File: src/rtl/rf_write_arbiter.sv
// rf_write_arbiter
//   Shares the single register-file write port between the in-order WB stage
//   and the multi-cycle MDU. WB has priority. An MDU result that is blocked for
//   STARVE_LIMIT consecutive cycles forces one MDU write and holds WB for that
//   cycle. A scoreboard of pending MDU destinations drives the decode stall.
//
//   Optional feature macro: RFARB_PERF_CNT_EN. When defined, it adds the
//   perf_hold_cnt and perf_stall_cnt ports. These are wrapping cycle counters.
//
// Ports
//   clk, rst                       clock (rising edge); async reset, active-low
//   wb_we/wb_addr/wb_data          WB write request
//   wb_hold                        WB write not taken this cycle
//   mdu_issue/mdu_dest             MDU op issued, and its destination
//   mdu_valid/mdu_addr/mdu_data    MDU result
//   mdu_ready                      MDU result accepted this cycle
//   dec_r1/r2_addr, dec_dst_*      decode operands, checked against the scoreboard
//   dec_stall                      decode hazard on a pending MDU destination
//   rf_we/rf_waddr/rf_wdata        register-file write port
//   perf_hold_cnt, perf_stall_cnt  (RFARB_PERF_CNT_EN only) event counters
module rf_write_arbiter #(
  parameter int unsigned STARVE_LIMIT = 4,
  parameter int unsigned DATA_W       = 32
) (
  input  logic              clk,
  input  logic              rst,
  input  logic              wb_we,
  input  logic [4:0]        wb_addr,
  input  logic [DATA_W-1:0] wb_data,
  output logic              wb_hold,
  input  logic              mdu_issue,
  input  logic [4:0]        mdu_dest,
  input  logic              mdu_valid,
  input  logic [4:0]        mdu_addr,
  input  logic [DATA_W-1:0] mdu_data,
  output logic              mdu_ready,
  input  logic [4:0]        dec_r1_addr,
  input  logic [4:0]        dec_r2_addr,
  input  logic              dec_dst_we,
  input  logic [4:0]        dec_dst_addr,
  output logic              dec_stall,
  output logic              rf_we,
  output logic [4:0]        rf_waddr,
  output logic [DATA_W-1:0] rf_wdata
`ifdef RFARB_PERF_CNT_EN
  ,
  output logic [31:0]       perf_hold_cnt,
  output logic [31:0]       perf_stall_cnt
`endif
);

  localparam int unsigned CNT_W  = 4;
  localparam int unsigned ADDR_W = 5;
  localparam int unsigned NREG   = 32;

  typedef enum logic [1:0] {
    S_IDLE  = 2'd0,
    S_WAIT  = 2'd1,
    S_FORCE = 2'd2
  } state_e;

  state_e            state_q, state_d;
  logic [CNT_W-1:0]  cnt_q, cnt_d;
  logic [NREG-1:0]   pending_q, pending_d;

  logic              grant_c;
  logic              sel_mdu_c;
  logic              mdu_ready_c;
  logic              wb_hold_c;
  logic [ADDR_W-1:0] mux_addr_c;
  logic [DATA_W-1:0] mux_data_c;
  logic              wr_en_c;

  // Grant selection and starvation tracking
  always_comb begin
    state_d     = state_q;
    cnt_d       = cnt_q;
    grant_c     = 1'b0;
    sel_mdu_c   = 1'b0;
    mdu_ready_c = 1'b0;
    wb_hold_c   = 1'b0;
    case (state_q)
      S_IDLE, S_WAIT: begin
        mdu_ready_c = mdu_valid && !wb_we;
        if (wb_we) begin
          grant_c = 1'b1;
        end else if (mdu_valid) begin
          grant_c   = 1'b1;
          sel_mdu_c = 1'b1;
        end
        if (mdu_ready_c) begin
          state_d = S_IDLE;
          cnt_d   = '0;
        end else if (state_q == S_WAIT || (mdu_valid && wb_we)) begin
          // cnt_d is the number of consecutive blocked cycles, including this one
          cnt_d   = (state_q == S_WAIT) ? cnt_q + CNT_W'(1) : CNT_W'(1);
          state_d = (cnt_d >= CNT_W'(STARVE_LIMIT)) ? S_FORCE : S_WAIT;
        end
      end
      S_FORCE: begin
        // MDU takes the port. If mdu_valid has dropped, nothing is written.
        mdu_ready_c = 1'b1;
        wb_hold_c   = wb_we;
        grant_c     = mdu_valid;
        sel_mdu_c   = 1'b1;
        state_d     = S_IDLE;
        cnt_d       = '0;
      end
      default: begin
        state_d = S_IDLE;
        cnt_d   = '0;
      end
    endcase
  end

  // Port mux; a write to $0 completes its handshake but is suppressed here
  always_comb begin
    mux_addr_c = sel_mdu_c ? mdu_addr : wb_addr;
    mux_data_c = sel_mdu_c ? mdu_data : wb_data;
    wr_en_c    = rst && grant_c && (mux_addr_c != '0);
  end

  // Outputs are forced low while reset is asserted
  assign mdu_ready = rst && mdu_ready_c;
  assign wb_hold   = rst && wb_hold_c;
  assign rf_we     = wr_en_c;
  assign rf_waddr  = wr_en_c ? mux_addr_c : '0;
  assign rf_wdata  = wr_en_c ? mux_data_c : '0;

  // Scoreboard update: a clear on transfer is overridden by an issue to the same register
  always_comb begin
    pending_d = pending_q;
    if (mdu_valid && mdu_ready) begin
      pending_d[mdu_addr] = 1'b0;
    end
    if (mdu_issue && (mdu_dest != '0)) begin
      pending_d[mdu_dest] = 1'b1;
    end
    pending_d[0] = 1'b0;
  end

  // Hazard check uses the pre-update vector
  assign dec_stall = pending_q[dec_r1_addr] | pending_q[dec_r2_addr] |
                     (dec_dst_we & pending_q[dec_dst_addr]);

  always_ff @(posedge clk or negedge rst) begin
    if (!rst) begin
      state_q   <= S_IDLE;
      cnt_q     <= '0;
      pending_q <= '0;
    end else begin
      state_q   <= state_d;
      cnt_q     <= cnt_d;
      pending_q <= pending_d;
    end
  end

`ifdef RFARB_PERF_CNT_EN
  logic [31:0] perf_hold_q, perf_hold_d;
  logic [31:0] perf_stall_q, perf_stall_d;

  // Wrapping event counters
  always_comb begin
    perf_hold_d  = perf_hold_q + 32'(wb_hold);
    perf_stall_d = perf_stall_q + 32'(dec_stall);
  end

  always_ff @(posedge clk or negedge rst) begin
    if (!rst) begin
      perf_hold_q  <= '0;
      perf_stall_q <= '0;
    end else begin
      perf_hold_q  <= perf_hold_d;
      perf_stall_q <= perf_stall_d;
    end
  end

  assign perf_hold_cnt  = perf_hold_q;
  assign perf_stall_cnt = perf_stall_q;
`endif

endmodule

File: config.mk
export PLATFORM = asap7
export DESIGN_NAME = rf_write_arbiter
export DESIGN_NICKNAME = d
export VERILOG_FILES = /design/src/rtl/rf_write_arbiter.sv
export SDC_FILE = /design/constraint.sdc
export NUM_CORES = 1
export LEC_CHECK = 0
export BUFFER_PORTS_ARGS = -buffer_cell BUFx2_ASAP7_75t_R
export CORE_ASPECT_RATIO = 0.9
export CORE_UTILIZATION = 35
export CORNER = BC
export CTS_CLUSTER_DIAMETER = 5
export CTS_CLUSTER_SIZE = 8
export DETAILED_ROUTE_END_ITERATION = 8
export PLACE_DENSITY = 0.62
export SYNTH_ARGS = -nofsm -noshare
export SYNTH_HDL_FRONTEND = slang
export SYNTH_SLANG_ARGS = --single-unit
File: constraint.sdc
# times in ps, capacitances in fF
create_clock -name clk -period 302 [get_ports clk]
set_input_delay 60.4 -clock clk [delete_from_list [all_inputs] [get_ports clk]]
set_output_delay 60.4 -clock clk [all_outputs]
set_load 0.5 [all_outputs]
File: asap7_excerpts/config.mk
# From asap7/config.mk (excerpt)
# A value set with ?= is a default, which the design's own settings replace.
export DONT_USE_CELLS          = *x1p*_ASAP7* *xp*_ASAP7*
export DONT_USE_CELLS          += SDF* ICG*
export PLACE_DENSITY ?= 0.60
export MIN_ROUTING_LAYER       ?= M2
export MIN_CLK_ROUTING_LAYER   ?= M4
export MAX_ROUTING_LAYER       ?= M7
File: asap7_excerpts/tech.lef
# From asap7/lef/asap7_tech_1x_201209.lef (excerpt)
LAYER M1
  TYPE ROUTING ;
  DIRECTION VERTICAL ;
  PITCH 0.036 ;
  WIDTH 0.018 ;
END M1
LAYER M2
  TYPE ROUTING ;
  DIRECTION HORIZONTAL ;
  WIDTH 0.018 ;
  PITCH 0.045 0.036 ;
END M2
LAYER M3
  TYPE ROUTING ;
  DIRECTION VERTICAL ;
  PITCH 0.036 ;
  WIDTH 0.018 ;
END M3
LAYER M4
  TYPE ROUTING ;
  DIRECTION HORIZONTAL ;
  PITCH 0.048 ;
  WIDTH 0.024 ;
END M4
LAYER M5
  TYPE ROUTING ;
  DIRECTION VERTICAL ;
  PITCH 0.048 ;
  WIDTH 0.024 ;
END M5
LAYER M6
  TYPE ROUTING ;
  DIRECTION HORIZONTAL ;
  PITCH 0.064 ;
  WIDTH 0.032 ;
END M6
LAYER M7
  TYPE ROUTING ;
  DIRECTION VERTICAL ;
  PITCH 0.064 ;
  WIDTH 0.032 ;
  TYPE ROUTING ;
  DIRECTION VERTICAL ;
END M7
# From asap7/lef/asap7sc7p5t_28_R_1x_220121a.lef (excerpt)
SITE asap7sc7p5t
  CLASS CORE ;
  SIZE 0.054 BY 0.270 ;
END asap7sc7p5t
File: asap7_excerpts/setRC.tcl
# From asap7/setRC.tcl (excerpt)
# kohm/um and fF/um, for estimates until the routed wires are extracted.
set_layer_rc -layer M2 -resistance 4.62311E-02 -capacitance 1.84542E-01
set_layer_rc -layer M3 -resistance 3.63251E-02 -capacitance 1.53955E-01
set_layer_rc -layer M4 -resistance 2.03083E-02 -capacitance 1.89434E-01
set_layer_rc -layer M5 -resistance 1.93005E-02 -capacitance 1.71593E-01
set_layer_rc -layer M6 -resistance 1.18619E-02 -capacitance 1.76146E-01
set_layer_rc -layer M7 -resistance 1.25311E-02 -capacitance 1.47030E-01
set_wire_rc -signal -resistance 3.23151E-02 -capacitance 1.73323E-01
set_wire_rc -clock -resistance 5.13971E-02 -capacitance 1.44549E-01
File: asap7_excerpts/cells.lib
/* Parts of the Liberty data used for synthesis and timing (excerpt, values as in the source).
   Cells: for some kinds of gate, the type with the most total area after synthesis of the first
   run. Some cells of the worst setup path after synthesis of the first run are included. Delay
   tables are given for some arcs of that path. Of an arc's conditions, only those that set its
   delay on the path are kept. Units and nominal conditions, the same in each file, are given once.
   Everything else is left out. */
/* asap7/lib/NLDM/asap7sc7p5t_AO_RVT_FF_nldm_211120.lib.gz */
library (asap7sc7p5t_AO_RVT_FF_nldm_211120) {
  delay_model : table_lookup;
  capacitive_load_unit (1,ff);
  leakage_power_unit : "1pW";
  time_unit : "1ps";
  voltage_unit : "1V";
  nom_temperature : 0;
  nom_voltage : 0.77;
  operating_conditions (PVT_0P77V_0C) {
    process : 1;
    temperature : 0;
    voltage : 0.77;
  }
  cell (AO21x1_ASAP7_75t_R) {
    area : 0.08748;
    leakage_power () {
      value : 82.0151;
    }
    pin (Y) {
      direction : output;
      function : "(A1 * A2) + (B)";
    }
    pin (A1) {
      direction : input;
      capacitance : 0.620008;
    }
    pin (A2) {
      direction : input;
      capacitance : 0.634173;
    }
    pin (B) {
      direction : input;
      capacitance : 0.634463;
    }
  }
}
/* asap7/lib/NLDM/asap7sc7p5t_INVBUF_RVT_FF_nldm_220122.lib.gz */
library (asap7sc7p5t_INVBUF_RVT_FF_nldm_211120) {
  lu_table_template (delay_template_7x7_x1) {
    variable_1 : input_net_transition;
    variable_2 : total_output_net_capacitance;
  }
  cell (BUFx4f_ASAP7_75t_R) {
    area : 0.11664;
    pin (Y) {
      direction : output;
      function : "A";
      timing () {
        related_pin : "A";
        timing_sense : positive_unate;
        timing_type : combinational;
        cell_rise (delay_template_7x7_x1) {
          index_1 ("5, 10, 20, 40, 80, 160, 320");
          index_2 ("2.88, 5.76, 11.52, 23.04, 46.08, 92.16, 184.32");
          values ( \
            "12.3425, 14.6753, 18.7598, 26.5801, 41.9685, 72.6494, 133.942", \
            "13.8758, 16.171, 20.2855, 28.1012, 43.4944, 74.1824, 135.469", \
            "16.5135, 18.815, 22.9114, 30.6994, 46.1162, 76.8044, 138.095", \
            "20.0382, 22.4149, 26.6022, 34.4183, 49.7349, 80.5234, 141.855", \
            "24.6329, 27.1057, 31.3138, 39.1636, 54.6129, 85.3131, 146.661", \
            "30.3348, 32.9988, 37.4095, 45.1597, 60.6023, 91.2461, 152.452", \
            "36.7901, 39.8875, 44.6606, 52.694, 67.7352, 98.6292, 159.502" \
          );
        }
      }
    }
    pin (A) {
      direction : input;
      capacitance : 1.08995;
    }
  }
}
/* asap7/lib/NLDM/asap7sc7p5t_OA_RVT_FF_nldm_211120.lib.gz */
library (asap7sc7p5t_OA_RVT_FF_nldm_211120) {
  lu_table_template (delay_template_7x7_x1) {
    variable_1 : input_net_transition;
    variable_2 : total_output_net_capacitance;
  }
  cell (OA211x2_ASAP7_75t_R) {
    area : 0.11664;
    leakage_power () {
      value : 109.87;
    }
    pin (Y) {
      direction : output;
      function : "(A1 * B * C) + (A2 * B * C)";
      timing () {
        related_pin : "C";
        timing_sense : positive_unate;
        timing_type : combinational;
        when : "(A1 * A2 * B)";
        cell_fall (delay_template_7x7_x1) {
          index_1 ("5, 10, 20, 40, 80, 160, 320");
          index_2 ("1.44, 2.88, 5.76, 11.52, 23.04, 46.08, 92.16");
          values ( \
            "27.1437, 30.0481, 34.6625, 42.3958, 56.3538, 83.3534, 137.074", \
            "28.6706, 31.5883, 36.2155, 43.9349, 57.895, 84.929, 138.605", \
            "31.9513, 34.8739, 39.486, 47.2416, 61.2327, 88.2592, 141.959", \
            "39.046, 41.9706, 46.5695, 54.2892, 68.2576, 95.2904, 148.977", \
            "51.105, 54.2167, 59.0118, 66.8086, 80.8461, 107.709, 161.442", \
            "68.6112, 72.0345, 77.2663, 85.5249, 99.8177, 126.838, 180.398", \
            "94.7547, 98.6063, 104.514, 113.382, 128.08, 155.176, 208.584" \
          );
        }
      }
    }
    pin (A1) {
      direction : input;
      capacitance : 0.541166;
    }
    pin (A2) {
      direction : input;
      capacitance : 0.570419;
    }
    pin (B) {
      direction : input;
      capacitance : 0.437017;
    }
    pin (C) {
      direction : input;
      capacitance : 0.447261;
    }
  }
}
/* asap7/lib/NLDM/asap7sc7p5t_SIMPLE_RVT_FF_nldm_211120.lib.gz */
library (asap7sc7p5t_SIMPLE_RVT_FF_nldm_250407) {
  lu_table_template (delay_template_7x7) {
    variable_1 : input_net_transition;
    variable_2 : total_output_net_capacitance;
  }
  cell (AND2x2_ASAP7_75t_R) {
    area : 0.08748;
    cell_leakage_power : 91.3895;
    leakage_power () {
      value : 91.3895;
    }
    pin (Y) {
      direction : output;
      function : "(A * B)";
    }
    pin (A) {
      direction : input;
      capacitance : 0.565527;
    }
    pin (B) {
      direction : input;
      capacitance : 0.577011;
    }
  }
  cell (OR4x1_ASAP7_75t_R) {
    area : 0.10206;
    pin (Y) {
      direction : output;
      function : "(A) + (B) + (C) + (D)";
      timing () {
        related_pin : "D";
        timing_sense : positive_unate;
        timing_type : combinational;
        cell_fall (delay_template_7x7) {
          index_1 ("5, 10, 20, 40, 80, 160, 320");
          index_2 ("0.72, 1.44, 2.88, 5.76, 11.52, 23.04, 46.08");
          values ( \
            "25.4774, 28.3551, 33.0621, 40.9857, 55.1036, 82.0395, 135.341", \
            "26.2724, 29.148, 33.85, 41.7729, 55.8902, 82.8226, 136.125", \
            "27.7786, 30.6621, 35.3639, 43.2724, 57.4055, 84.3501, 137.654", \
            "30.1552, 33.0999, 37.8695, 45.8455, 59.9948, 86.9274, 140.229", \
            "33.5614, 36.5843, 41.473, 49.6212, 63.9987, 91.0379, 144.367", \
            "39.403, 42.5948, 47.7187, 56.1561, 70.6351, 97.8213, 151.307", \
            "50.4451, 53.9127, 59.4377, 68.282, 83.3181, 110.779, 164.325" \
          );
        }
      }
    }
    pin (A) {
      direction : input;
      capacitance : 0.65693;
    }
    pin (B) {
      direction : input;
      capacitance : 0.613645;
    }
    pin (C) {
      direction : input;
      capacitance : 0.612334;
    }
    pin (D) {
      direction : input;
      capacitance : 0.630443;
    }
  }
}
/* asap7/lib/NLDM/asap7sc7p5t_SEQ_RVT_FF_nldm_220123.lib */
library (asap7sc7p5t_SEQ_RVT_FF_nldm_220123) {
  cell (DFFASRHQNx1_ASAP7_75t_R) {
    area : 0.37908;
    leakage_power () {
      value : 190.671;
    }
    pin (QN) {
      direction : output;
      function : "IQN";
    }
    pin (CLK) {
      direction : input;
      capacitance : 0.503152;
    }
    pin (D) {
      direction : input;
      capacitance : 0.623429;
    }
    pin (RESETN) {
      direction : input;
      capacitance : 0.802909;
    }
    pin (SETN) {
      direction : input;
      capacitance : 1.16446;
    }
    ff (IQN,IQNN) {
      clear : "!SETN";
      clocked_on : "CLK";
      next_state : "!D";
      preset : "!RESETN";
    }
  }
}
Word-level counts from Yosys, hierarchy flattened
Index checks and enable logic that the tools add are counted.
Storage, ports and cells
  output and inout bits: 41
  register bits: 37
  word-level logic and storage cells: 68
Operators by class
  $add $sub $neg: 1
  muxes and demuxes: 31
  bitwise gates (word level): 6
  order comparisons: 8
  reduce and logical (&&, ||, !) cells: 16
  eq/ne operators: 3
Operator list (number)
  two-way mux 32 bit: 4
  bitwise AND 32 bit: 1
  inverter 32 bit: 1
  bitwise OR 32 bit: 1
  less-than comparator 5 x 6 -> 1 bit, second input constant: 5
  two-way mux 4 bit: 4
  binary-select mux 1 bit (select 5 bit): 3
  demux 1 bit (select 5 bit): 2
  >= comparator 5 x 1 -> 1 bit, second input constant: 2
  logical AND 1 bit: 10
  two-way mux 5 bit: 2
  nonzero test 5 bit: 2
  two-way mux 1 bit: 9
  two-way mux 2 bit: 4
  one-hot mux 1 bit (2 select lines): 3
  adder 4 x 1 -> 4 bit, second input constant: 1
  >= comparator 4 x 3 -> 1 bit, second input constant: 1
  != test 3 bit, second input constant: 1
  equality test 2 x 1 -> 1 bit, second input constant: 1
  equality test 2 bit, second input constant: 1
  logical NOT 2 bit: 1
  bitwise OR 1 bit: 2
  OR reduction 2 bit: 1
  bitwise AND 1 bit: 1
  2 further kinds: 2

Longest topological paths before layout
Gate-level depths: netlist of the first run.
  depth in word-level cells: 9
  mapped depth: 8
  gate-level depth less buffers: 6

Worst setup path after synthesis of the first run
OpenSTA, ideal clock, no wires.
  kind: in2out
  from: in dec_r1_addr[1]
  to: out dec_stall
  stages: 7
  required time: 241.6 ps
  setup slack: 39.3 ps
  buffers on the path: 1
  data arrival time: 202.3 ps
  cells stage by stage: BUFx4f -> INVx2 -> OA211x2 -> OA21x2 -> OR4x1 -> AO33x2 -> OR4x1
Between the ends
  longest elaborated chain between the ends: 4
RTL lines
  start, declared: RTL line 37  | input logic [4:0] dec_r1_addr,
  binary-select mux 1 bit (select 5 bit): RTL line 143  | assign dec_stall = pending_q[dec_r1_addr] | pending_q[dec_r2_addr] |
  two-way mux 1 bit (not written as such): RTL line 143
  bitwise OR 1 bit (2 in series): RTL line 143
  end, declared: RTL line 41  | output logic dec_stall,
Every way passes these cells. The select of a mux whose other input is x is not followed.

Worst setup path after layout of the first run
  from: reg state_q[1]
  to: out rf_wdata[22]
Between the ends
  longest elaborated chain between the ends: 7
  elaborated cells between the ends (all ways): 12
RTL lines
  start, declared: RTL line 62  | state_e state_q, state_d;
  start signal, assigned: RTL line 152  | state_q <= state_d;
  equality test 2 x 1 -> 1 bit / logical NOT 2 bit (equally long branches): RTL line 82  | case (state_q)
  OR reduction 2 bit: RTL line 82
  one-hot mux 1 bit (2 select lines): RTL line 82
  two-way mux 5 bit: RTL line 118  | mux_addr_c = sel_mdu_c ? mdu_addr : wb_addr;
  nonzero test 5 bit: RTL line 120  | wr_en_c = rst && grant_c && (mux_addr_c != '0);
  logical AND 1 bit: RTL line 120
  two-way mux 32 bit (*): RTL line 128  | assign rf_wdata = wr_en_c ? mux_data_c : '0;
  end, declared: RTL line 44  | output logic [DATA_W-1:0] rf_wdata
Mark *: on every way between the ends. The rest lies on a longest branch, timed or not.

The excerpt's cells in the synthesized netlist of the first run
Cells by type
  DFFASRHQNx1: number 37, total area 14.026 µm²
  AND2x2: number 80, total area 6.998 µm²
  AO21x1: number 64, total area 5.599 µm²
  OA211x2: number 45, total area 5.249 µm²
  OR4x1: number 8, total area 0.816 µm²
  BUFx4f: number 2, total area 0.233 µm²
  other types (19): number 256, total area 21.972 µm²
  all cells: number 492, total area 54.894 µm²

Slew, load and delay along the worst setup path after synthesis of the first run
OpenSTA, ideal clock, no wires.
Launch
  kind: in2out
  arrival at the input port: 60.4 ps
Arcs
  BUFx4f: arc A->Y, transitions rise->rise, input transition 0.0 ps, fanout 10, output load 7.10 fF, arc delay 14.1 ps, arrival at the output 74.5 ps
  INVx2: arc A->Y, transitions rise->fall, input transition 13.7 ps, fanout 4, output load 1.87 fF, arc delay 6.8 ps, arrival at the output 81.4 ps
  OA211x2: arc C->Y, transitions fall->fall, input transition 7.9 ps, fanout 1, output load 0.62 fF, arc delay 26.4 ps, arrival at the output 107.7 ps
  OA21x2: arc A1->Y, transitions fall->fall, input transition 9.2 ps, fanout 1, output load 0.61 fF, arc delay 16.5 ps, arrival at the output 124.2 ps
  OR4x1: arc B->Y, transitions fall->fall, input transition 6.1 ps, fanout 1, output load 0.51 fF, arc delay 23.1 ps, arrival at the output 147.3 ps
  AO33x2: arc A3->Y, transitions fall->fall, input transition 8.8 ps, fanout 1, output load 0.63 fF, arc delay 29.7 ps, arrival at the output 177.0 ps
  OR4x1: arc D->Y, transitions fall->fall, input transition 9.2 ps, fanout 1, output load 0.50 fF, arc delay 25.3 ps, arrival at the output 202.3 ps
End of the path
  data arrival time: 202.3 ps
  required time: 241.6 ps
  setup slack: 39.3 ps

==> results.toml, run 1 <==
[yosys]
synth_seq_cells = 37
yosys.area_share.adder_pct = 0
synth_top_flop_cell = "DFFASRHQNx1"
ys_types = 25
synth_simple_gate_area_share_pct = 35.01
async_flop_share_pct = 100.0
seq_area_frac_synth_pct = 25.55
yosysWarnings = 1
synth_top_area_share_pct = 25.55
synth_cells = 492
synth_compound_area_share_pct = 30.39
synth_xor_area_share_pct = 0.2922
synth_comb_area_leader = "simple AND/OR/NAND/NOR gates"
syn-mean-instance-area_um2 = 0.1116
yosysTopAreaCell = "DFFASRHQNx1"
netlist_top_cells_area = "DFFASRHQNx1 26%, AND2x2 13%, AO21x1 10%"
post_synth_instance_area_um2 = 54.89

[cells_and_area]
n_antenna_cell = 0
drive_above_1_share_pct = 48.59
final_common_cell = "BUFx2"
seqCellArea_um2 = 14.03
nets = 774
final_cell_mix = "124 x BUFx2, 66 x AND2x2, 64 x AO21x1, 57 x NAND2x1, 48 x INVx1"
fill_cells = 862
final_cells = 761
syn_to_final_growth_pct = 31.58
fin_util_pct = 47.41
multi_input_area_um2 = 37.05

[setup_path]
crit_path_start = "state_q[1]"
startpoint_type = "flip-flop"
r2r_cells = 5
cpMostUsedCell = "OA21x2"
r2r_slack_ps = 92
regToRegEndpoint = "pending_q[26]"
worstPathBufferInverterCount = 2
cp-end-kind = "output port"
worstPathArrival_ps = 244
worstReg2RegStart = "state_q[1]"
cp_slowest_stage_delay_ps = 59
path_max_fanout = 17
crit_type = "flip-flop to output port"
cp_num_cells = 7
path_delay_family = "flip-flops"
cp_slowest_cell = "DFFASRHQNx1"
required_ps = 242
crit_chain = "AND3x4 > OA21x2 > AO21x1 > OA21x2 > BUFx12f > AND2x4 > BUFx3"

[clock_tree]
cts.sinks = 37
cts_tree = "done"
clockBufferDepth = 2
ctsHoldBuffers = 0
cts_buffers = 5
path_clk_slew_ps = 18
clk_latency_ps = 42
cts_root_buffer = "BUFx4"
cts-htree-levels = 2

[power]
powerDensity_nw_per_um2 = 9456
leakagePower_uw = 0.04696
vdd_drop_max_uv = 3286

[detailed_routing]
drtPass1Iterations = 4
drt-initial-drc-count = 152
drc = 0
routed_via_density = 7.037
antenna_left = 0
vias = 5355
wl_per_cell_um = 2.124
wl_um = 1616

[status]
status = "finished with violations"
failed_checks = "setup timing"

[timing]
period_needed_ps = 304.0
slew_headroom_pct = 73.56
post-route-period-util_pct = 100.7
rsz0062_at_grt = "true"
max_clock_freq_ghz = 3.289
worstMarginPinSlew_ps = 84.62
finalHoldViolCount = 0
setup_violations = 11
slew_violations = 0
finalClockSkew_ps = 2.827
setup_ws_ps = -2.038

[floorplan]
io_pins = 141
die_area_um2 = 211.0
die-width_um = 15.20
dieHeight_um = 13.88
start_util_pct = 36.03
row_count = 43
core_area_um2 = 152.3

[placement]
dp_slack_ps = 1.532
dp.cells = 742
io_buffers = 140
gp_congestion = 0.6083
detailed_place_hpwl_um = 1286

[run]
cap_viol_max_count = 0

[grt]
grt_max_degree = 37
grt_pass1_vias = 4934
grt_remaining_overflow = 0
grt_first_pass_wirelength_um = 2421
grt_util_all_layers_pct = 8.903

[hold_path]
hold_class = "primary input to asynchronous set/reset pin"
## per-stage QoR
stage                     total power (uW)  cell area [um^2]  TNS, ps  hold slack, ps
final                                683.0             72.23   -10.24           16.65
after global routing                 705.3             72.23   -198.8           15.91
after CTS                            657.3             70.04        0           16.27
after detailed placement             538.6             68.58        0           39.08
after global placement               535.8             68.58        0           38.95
after floorplan                      452.0             56.47        0           37.57
## worst max-delay path by stage
stage	endpoint	slack [ps]
after floorplan	dec_stall	39
after global placement	dec_stall	2
after detailed placement	dec_stall	2
after CTS	dec_stall	0.2
after global routing	rf_wdata[16]	-7
final	rf_wdata[22]	-2
## where the power goes
| group | leakage [uW] | internal (uW) | switching (uW) |
|---|---|---|---|
| sequential | 0.00466 | 189 | 27.5 |
| combinational | 0.0417 | 199 | 152 |
| clock | 0.000560 | 45.9 | 69.6 |
## layer usage
metal  wire (um)  global-route usage (%)
M7             0                       0
M6             0                       0
M5           119                   4.248
M4           146                   2.450
M3           764                   17.12
M2           586                   19.91
## cell families after synthesis
family | after synthesis
compound gates | 157
xor+xnor | 1
simple gates | 215
flops | 37
buf+inv | 81
other cells | 1
## cell usage after synthesis (all sizes together), types with 8 or more instances
library cell	number
AND2	80
OR3	23
BUF	31
AND4	10
OAI22	11
OR4	8
INV	50
NAND2	57
OA211	45
AND3	23
OA21	12
DFFASRHQN	37
OAI21	22
AO21	64
## sequential cells by signal, indices dropped and copies added, names as in the netlist
register   count
state_q        2
cnt_q          4
pending_q     31
## what timing repair did
item | 4_1_cts | 5_1_grt
cloned | 0 | 1
setup buffers | 8 | 2
setup endpoints to repair | 35 | 33
endpoints found under the hold margin | 0 | 0
resized for setup | 0 | 46
pin swaps | 6 | 16
## final cells by class
class | count | area share [%]
sequential | 37 | 19.42
tap | 86 | 3.472
timing repair buffer | 170 | 19.46
multi-input combinational | 373 | 51.29
tie | 37 | 2.241
inverter | 50 | 3.068
clock inverter | 3 | 0.3432
clock buffer | 5 | 0.7065
Note: power is estimated with default switching activity, not from simulation.
==> run 2, diff against run 1 <==
--- a/config.mk
+++ b/config.mk
@@ -5,14 +5,17 @@
 export SDC_FILE = /design/constraint.sdc
 export NUM_CORES = 1
 export LEC_CHECK = 0
+export ABC_AREA = 1
 export BUFFER_PORTS_ARGS = -buffer_cell BUFx2_ASAP7_75t_R
+export CAP_MARGIN = 20
 export CORE_ASPECT_RATIO = 0.9
 export CORE_UTILIZATION = 35
 export CORNER = BC
 export CTS_CLUSTER_DIAMETER = 5
 export CTS_CLUSTER_SIZE = 8
 export DETAILED_ROUTE_END_ITERATION = 8
-export PLACE_DENSITY = 0.62
+export MAX_ROUTING_LAYER = M5
+export PLACE_DENSITY = 0.6
 export SYNTH_ARGS = -nofsm -noshare
 export SYNTH_HDL_FRONTEND = slang
 export SYNTH_SLANG_ARGS = --single-unit
==> run 2 against run 1 <==
Compared with the run above:
- the flow still finishes with violations (setup timing)
- clock power increased by 7%
- wire length increased by 6.4%
- via count increased by 5.4%
- total power increased by 51%
- combinational power increased by 80%
- critical path depth increased by 2
- worst setup slack got worse by 8.8 ps
- sequential share of layout area decreased by 1.7 points
- critical endpoint is now rf_wdata[2]
==> results.toml, run 2 <==
[status]
status = "finished with violations"
failed_checks = "setup timing"

[power]
vdd_drop_max_uv = 3125
swShare_pct = 45.53
p_total_uw = 1032
p_int_uw = 562.0
switchingPower_uw = 469.7
p_comb_share_pct = 61.4
leakagePower_uw = 0.04233
pwr-share-seq_pct = 26.6
pwr-share-clk_pct = 12.0
powerDensity_nw_per_um2 = 13030

[setup_path]
path_max_fanout = 21
crit_type = "flip-flop to output port"
cp-end-kind = "output port"
cp_slowest_stage_delay_ps = 59
cp_slowest_cell = "DFFASRHQNx1"
worstPathBufferInverterCount = 3
worstPathArrival_ps = 252
path_delay_family = "compound AO/OA/AOI/OAI gates"
required_ps = 242
crit_chain = "OA21x2 > NOR2x2 > BUFx3 > NAND2x1 > OA21x2 > OAI21x1 > BUFx10 > AOI21x1 > BUFx3"
startpoint_type = "flip-flop"

[detailed_routing]
drtPass1Iterations = 4
m4_length_um = 161
wl_m2_um = 675
wl_m3_um = 783
wl_um = 1720
antenna_left = 0
drc = 0
routed_via_density = 6.844
drt-initial-drc-count = 72
vias = 5646
wl_per_cell_um = 2.085

[clock_tree]
clk_latency_ps = 42
cts.sinks = 37
clockBufferDepth = 2
cts-htree-levels = 2
path_clk_slew_ps = 17
cts_tree = "done"
cts_root_buffer = "BUFx4"
cts_buffers = 5
ctsHoldBuffers = 0

[yosys]
netlist_top_cells_area = "DFFASRHQNx1 22%, AOI21x1 18%, OAI21x1 14%"
synth_top_flop_cell = "DFFASRHQNx1"
yosys-top-cells-count = "100 x AOI21x1, 77 x OAI21x1, 62 x INVx1"
async_flop_share_pct = 100.0
synth_top_area_share_pct = 21.74
seq_area_frac_synth_pct = 21.74
yosysWarnings = 1
post_synth_instance_area_um2 = 64.52
synth_most_common_cell = "AOI21x1"
ys_types = 30
synth_seq_cells = 37
yosysTopAreaCell = "DFFASRHQNx1"
syn-mean-instance-area_um2 = 0.1142
synth_cells = 565

[cells_and_area]
stdcell_area_um2 = 79.18
seqCellArea_um2 = 14.03
n_antenna_cell = 0
final_common_cell = "BUFx2"
syn_to_final_growth_pct = 22.74
multi_input_area_um2 = 44.47
largest_register_ffs = 31
drive_above_1_share_pct = 32.42
top_register = "pending_q"
fill_cells = 934
reg_top3 = "pending_q: 31 flops, cnt_q: 4 flops, state_q: 2 flops"
nets = 830
final_cell_mix = "125 x BUFx2, 100 x AOI21x1, 77 x OAI21x1, 60 x INVx1, 53 x NAND2x1"

[timing]
post-route-period-util_pct = 103.6
setup_violations = 34
max_clock_freq_ghz = 3.197
finalHoldViolCount = 0
rsz0062_at_grt = "true"
slew_headroom_pct = 70.40
period_needed_ps = 312.8
finalClockSkew_ps = 2.284
worstMarginPinSlew_ps = 94.73
setup_ws_ps = -10.81
slew_violations = 0

[placement]
placed_area_um2 = 77.80
gp_congestion = 0.6460
io_buffers = 140
detailed_place_hpwl_um = 1417

[floorplan]
row_count = 47
core_area_um2 = 180.9
start_util_pct = 35.66
die_area_um2 = 242.7
dieHeight_um = 14.88
io_pins = 141
die-width_um = 16.31

[grt]
grt_pass1_vias = 5451
grt_max_degree = 41
grt_util_all_layers_pct = 11.05
grt_first_pass_wirelength_um = 2708
grt_remaining_overflow = 0

[run]
cap_viol_max_count = 0

[hold_path]
hold_class = "primary input to flip-flop"
run 2: cells by family after synthesis:
kind of cell | count (synthesis) | share of synthesized area (%)
AO/OA/AOI/OAI | 244 | 43.28
flip-flops | 37 | 21.74
other | 1 | 0.06780
XOR/XNOR | 2 | 0.4972
buffers and inverters | 104 | 9.424
AND/OR/NAND/NOR | 177 | 24.99
run 2: layer usage:
metal	GRT usage (%)	share of wire, %	vias to the layer above
M1	-	-	2228
M2	19.79	39	2997
M3	15.68	46	335
M4	3.048	9.4	86
M5	3.203	5.8	0
M6	-	0	0
M7	-	0	-
run 2: per-stage QoR:
stage / utilization, % / hold slack, ps / setup TNS [ps] / cells / worst slack (ps)
final: 43.77 / 27.91 / -314.2 / 825 / -10.81
after global routing: 43.77 / 25.96 / -647.2 / 825 / -21.53
after CTS: 43.74 / 26.81 / -325.5 / 825 / -12.09
after detailed placement: 43.00 / 39.84 / 0 / 815 / 3.797
after global placement: 43.00 / 39.90 / 0 / 815 / 6.585
after floorplan: - / 36.28 / 0 / 601 / 29.16
run 2: what timing repair did:
item | 4_1_cts | 5_1_grt
pin swaps | 3 | 0
gates cloned | 1 | 0
resized for setup | 19 | 4
setup buffers | 1 | 0
endpoints found under the setup margin | 35 | 36
run 2: power by group through the flow:
| stage | Combinational [uW] | Clock (uW) | Sequential, uW |
|---|---|---|---|
| after floorplan | 483 | 0 | 269 |
| after global placement | 609 | 0 | 278 |
| after detailed placement | 617 | 0 | 279 |
| after CTS | 634 | 126 | 275 |
| after global routing | 663 | 131 | 278 |
| final | 633 | 124 | 274 |
run 2: final timing paths:
| check | start | end | slack (ps) | depth (start not counted) |
|---|---|---|---|---|
| worst max register to register | state_q[1] | pending_q[5] | 91 | 6 |
| worst min register to register | pending_q[4] | pending_q[4] | 40 | 1 |
| min in group asynchronous | rst | cnt_q[1] | 39 | 2 |
| worst max-delay path | state_q[1] | rf_wdata[2] | -11 | 9 |
| worst min-delay path | mdu_valid | state_q[1] | 28 | 2 |
| max in group asynchronous | rst | pending_q[10] | 236 | 2 |
run 2: layout make-up:
cell class | count | share of cell area (%)
tap | 94 | 3.462
tie | 37 | 2.044
sequential | 37 | 17.71
multi-input combinational | 424 | 56.16
clock buffer | 7 | 0.9575
timing repair buffer | 160 | 15.89
inverter | 65 | 3.683
clock inverter | 1 | 0.09206
run 2: worst register-to-register path: stages, from the launching register on:
cell and delay, ps:
DFFASRHQNx1 59, OA21x2 26, NOR2x1 18, AND3x1 22
BUFx3 29, AND4x1 43, OAI21x1 8
==> run 3, diff against run 2 <==
--- a/config.mk
+++ b/config.mk
@@ -5,7 +5,6 @@
 export SDC_FILE = /design/constraint.sdc
 export NUM_CORES = 1
 export LEC_CHECK = 0
-export ABC_AREA = 1
 export BUFFER_PORTS_ARGS = -buffer_cell BUFx2_ASAP7_75t_R
 export CAP_MARGIN = 20
 export CORE_ASPECT_RATIO = 0.9
@@ -15,7 +14,7 @@
 export CTS_CLUSTER_SIZE = 8
 export DETAILED_ROUTE_END_ITERATION = 8
 export MAX_ROUTING_LAYER = M5
-export PLACE_DENSITY = 0.6
+export PLACE_DENSITY = 0.62
 export SYNTH_ARGS = -nofsm -noshare
 export SYNTH_HDL_FRONTEND = slang
 export SYNTH_SLANG_ARGS = --single-unit
==> run 3 against run 2 <==
Compared with the run above:
- the run still ends with setup timing unresolved
- wire length is 8.5% lower
- critical path depth is 2 lower
- via count fell by 6.8%
- fmax rose by 2.2%
- hold slack worse by 12 ps
- final area shrank 10%
- worst setup slack improved by 6.8 ps
- die area fell by 13%
- count of clock-buffer cells in the layout is 1 lower
- clock power increased by 10%
- critical path type unchanged
==> results.toml, run 3 (synthesis results as in run 1) <==
[status]
status = "finished with violations"
failed_checks = "setup timing"

[timing]
slew_headroom_pct = 70.05
max_clock_freq_ghz = 3.268
setup_violations = 27
post-route-period-util_pct = 101.3
slew_violations = 0
hold-worst-slack_ps = 15.52
finalClockSkew_ps = 3.210
period_needed_ps = 306.0
setup_ws_ps = -4.007
rsz0062_at_grt = "true"
worstMarginPinSlew_ps = 95.83
finalHoldViolCount = 0

[setup_path]
path_max_fanout = 33
cp-end-kind = "output port"
startpoint_type = "flip-flop"
required_ps = 242
r2r_slack_ps = 92
worstPathArrival_ps = 246
crit_type = "flip-flop to output port"

[floorplan]
start_util_pct = 36.03
dieHeight_um = 13.88
die_area_um2 = 211.0
die-width_um = 15.20
core_area_um2 = 152.3
io_pins = 141
row_count = 43

[power]
vdd_drop_max_uv = 3323
powerDensity_nw_per_um2 = 9628
leakagePower_uw = 0.04488

[placement]
dp.cells = 742
gp_congestion = 0.6739
io_buffers = 140
placed_area_um2 = 68.58
detailed_place_hpwl_um = 1279

[detailed_routing]
drt-initial-drc-count = 187
drtPass1Iterations = 4
wl_per_cell_um = 2.071
dr.max_layer_used = "M5"
wl_m2_um = 580
wl_m3_um = 757
routed_via_density = 6.926
vias = 5264
antenna_left = 0
drc = 0
wl_um = 1574
m4_length_um = 132

[clock_tree]
cts_tree = "done"
cts_root_buffer = "BUFx4"
cts-htree-levels = 2
path_clk_slew_ps = 19
cts.sinks = 37
ctsHoldBuffers = 0
clockBufferDepth = 2
cts_buffers = 5
clk_latency_ps = 42

[cells_and_area]
drive_above_1_share_pct = 48.52
final_cell_mix = "139 x BUFx2, 80 x AND2x2, 64 x AO21x1, 57 x NAND2x1, 48 x INVx1"
seqCellArea_um2 = 14.03
fill_cells = 855
reg_top3 = "pending_q: 31 flops, cnt_q: 4 flops, state_q: 2 flops"
multi_input_area_um2 = 36.23
top_register = "pending_q"
largest_register_ffs = 31
nets = 773
final_cells = 760
syn_to_final_growth_pct = 29.38
stdcell_area_um2 = 71.02
n_antenna_cell = 0
final_common_cell = "BUFx2"

[grt]
grt_util_all_layers_pct = 11.55
grt_max_degree = 37
grt_first_pass_wirelength_um = 2427
grt_remaining_overflow = 0
grt_pass1_vias = 4828

[run]
cap_viol_max_count = 0

[hold_path]
hold_class = "primary input to asynchronous set/reset pin"
[run 3: area by class of cell]
type	count	share of cell area (%)
clock buffers	6	1.047
clock inverters	2	0.5543
inverters	50	3.121
multi-input cells	373	51.02
flip-flops and latches	37	19.75
well taps	86	3.531
tie cells	37	2.279
repair buffers	169	18.70
[run 3: where the power goes]
part	leakage [uW]	total [uW]	internal (uW)	switching (uW)
combinational	0.0395	330	185	145
sequential	0.00466	217	189	28.2
clock	0.000752	137	66.9	70.1
[run 3: critical path, cell delays in order, from the launching register on]
cell	delay, ps
DFFASRHQNx1	60
AND3x4	32
OA21x2	17
AO21x1	17
OA21x2	20
BUFx12f	16
AND2x2	20
BUFx2	13
[run 3: metal layers]
layer	global-route usage (%)	up-vias
M1	-	2037
M4	2.469	116
M7	-	-
M2	19.83	2735
M6	-	0
M3	17.49	376
M5	3.589	0
[run 3: worst paths after layout]
| check | startpoint | end | cells past startpoint |
|---|---|---|---|
| min in group clk | pending_q[2] | pending_q[2] | 1 |
| worst min register to register | pending_q[2] | pending_q[2] | 1 |
| worst max-delay path | state_q[1] | rf_wdata[24] | 7 |
| max in group asynchronous | rst | pending_q[8] | 2 |
| worst min-delay path | rst | state_q[1] | 1 |
| worst max register to register | state_q[1] | pending_q[23] | 5 |
[run 3: timing repair]
| item | in CTS | in global routing |
|---|---|---|
| endpoints found under the setup margin | 35 | 33 |
| pin swaps | 1 | 10 |
| endpoints found under the hold margin | 0 | 0 |
| resized for setup | 0 | 7 |
| setup buffers | 2 | 8 |
[run 3: stage by stage]
| stage | setup TNS [ps] | util (%) | total power, uW | setup slack, ps |
|---|---|---|---|---|
| after floorplan | 0 | - | 452.0 | 39.29 |
| after global placement | 0 | 45.02 | 535.8 | 1.471 |
| after detailed placement | 0 | 45.02 | 538.4 | 1.921 |
| after CTS | -6.066 | 45.88 | 674.1 | -6.066 |
| after global routing | -166.4 | 46.62 | 706.3 | -6.286 |
| final | -44.16 | 46.62 | 683.8 | -4.007 |
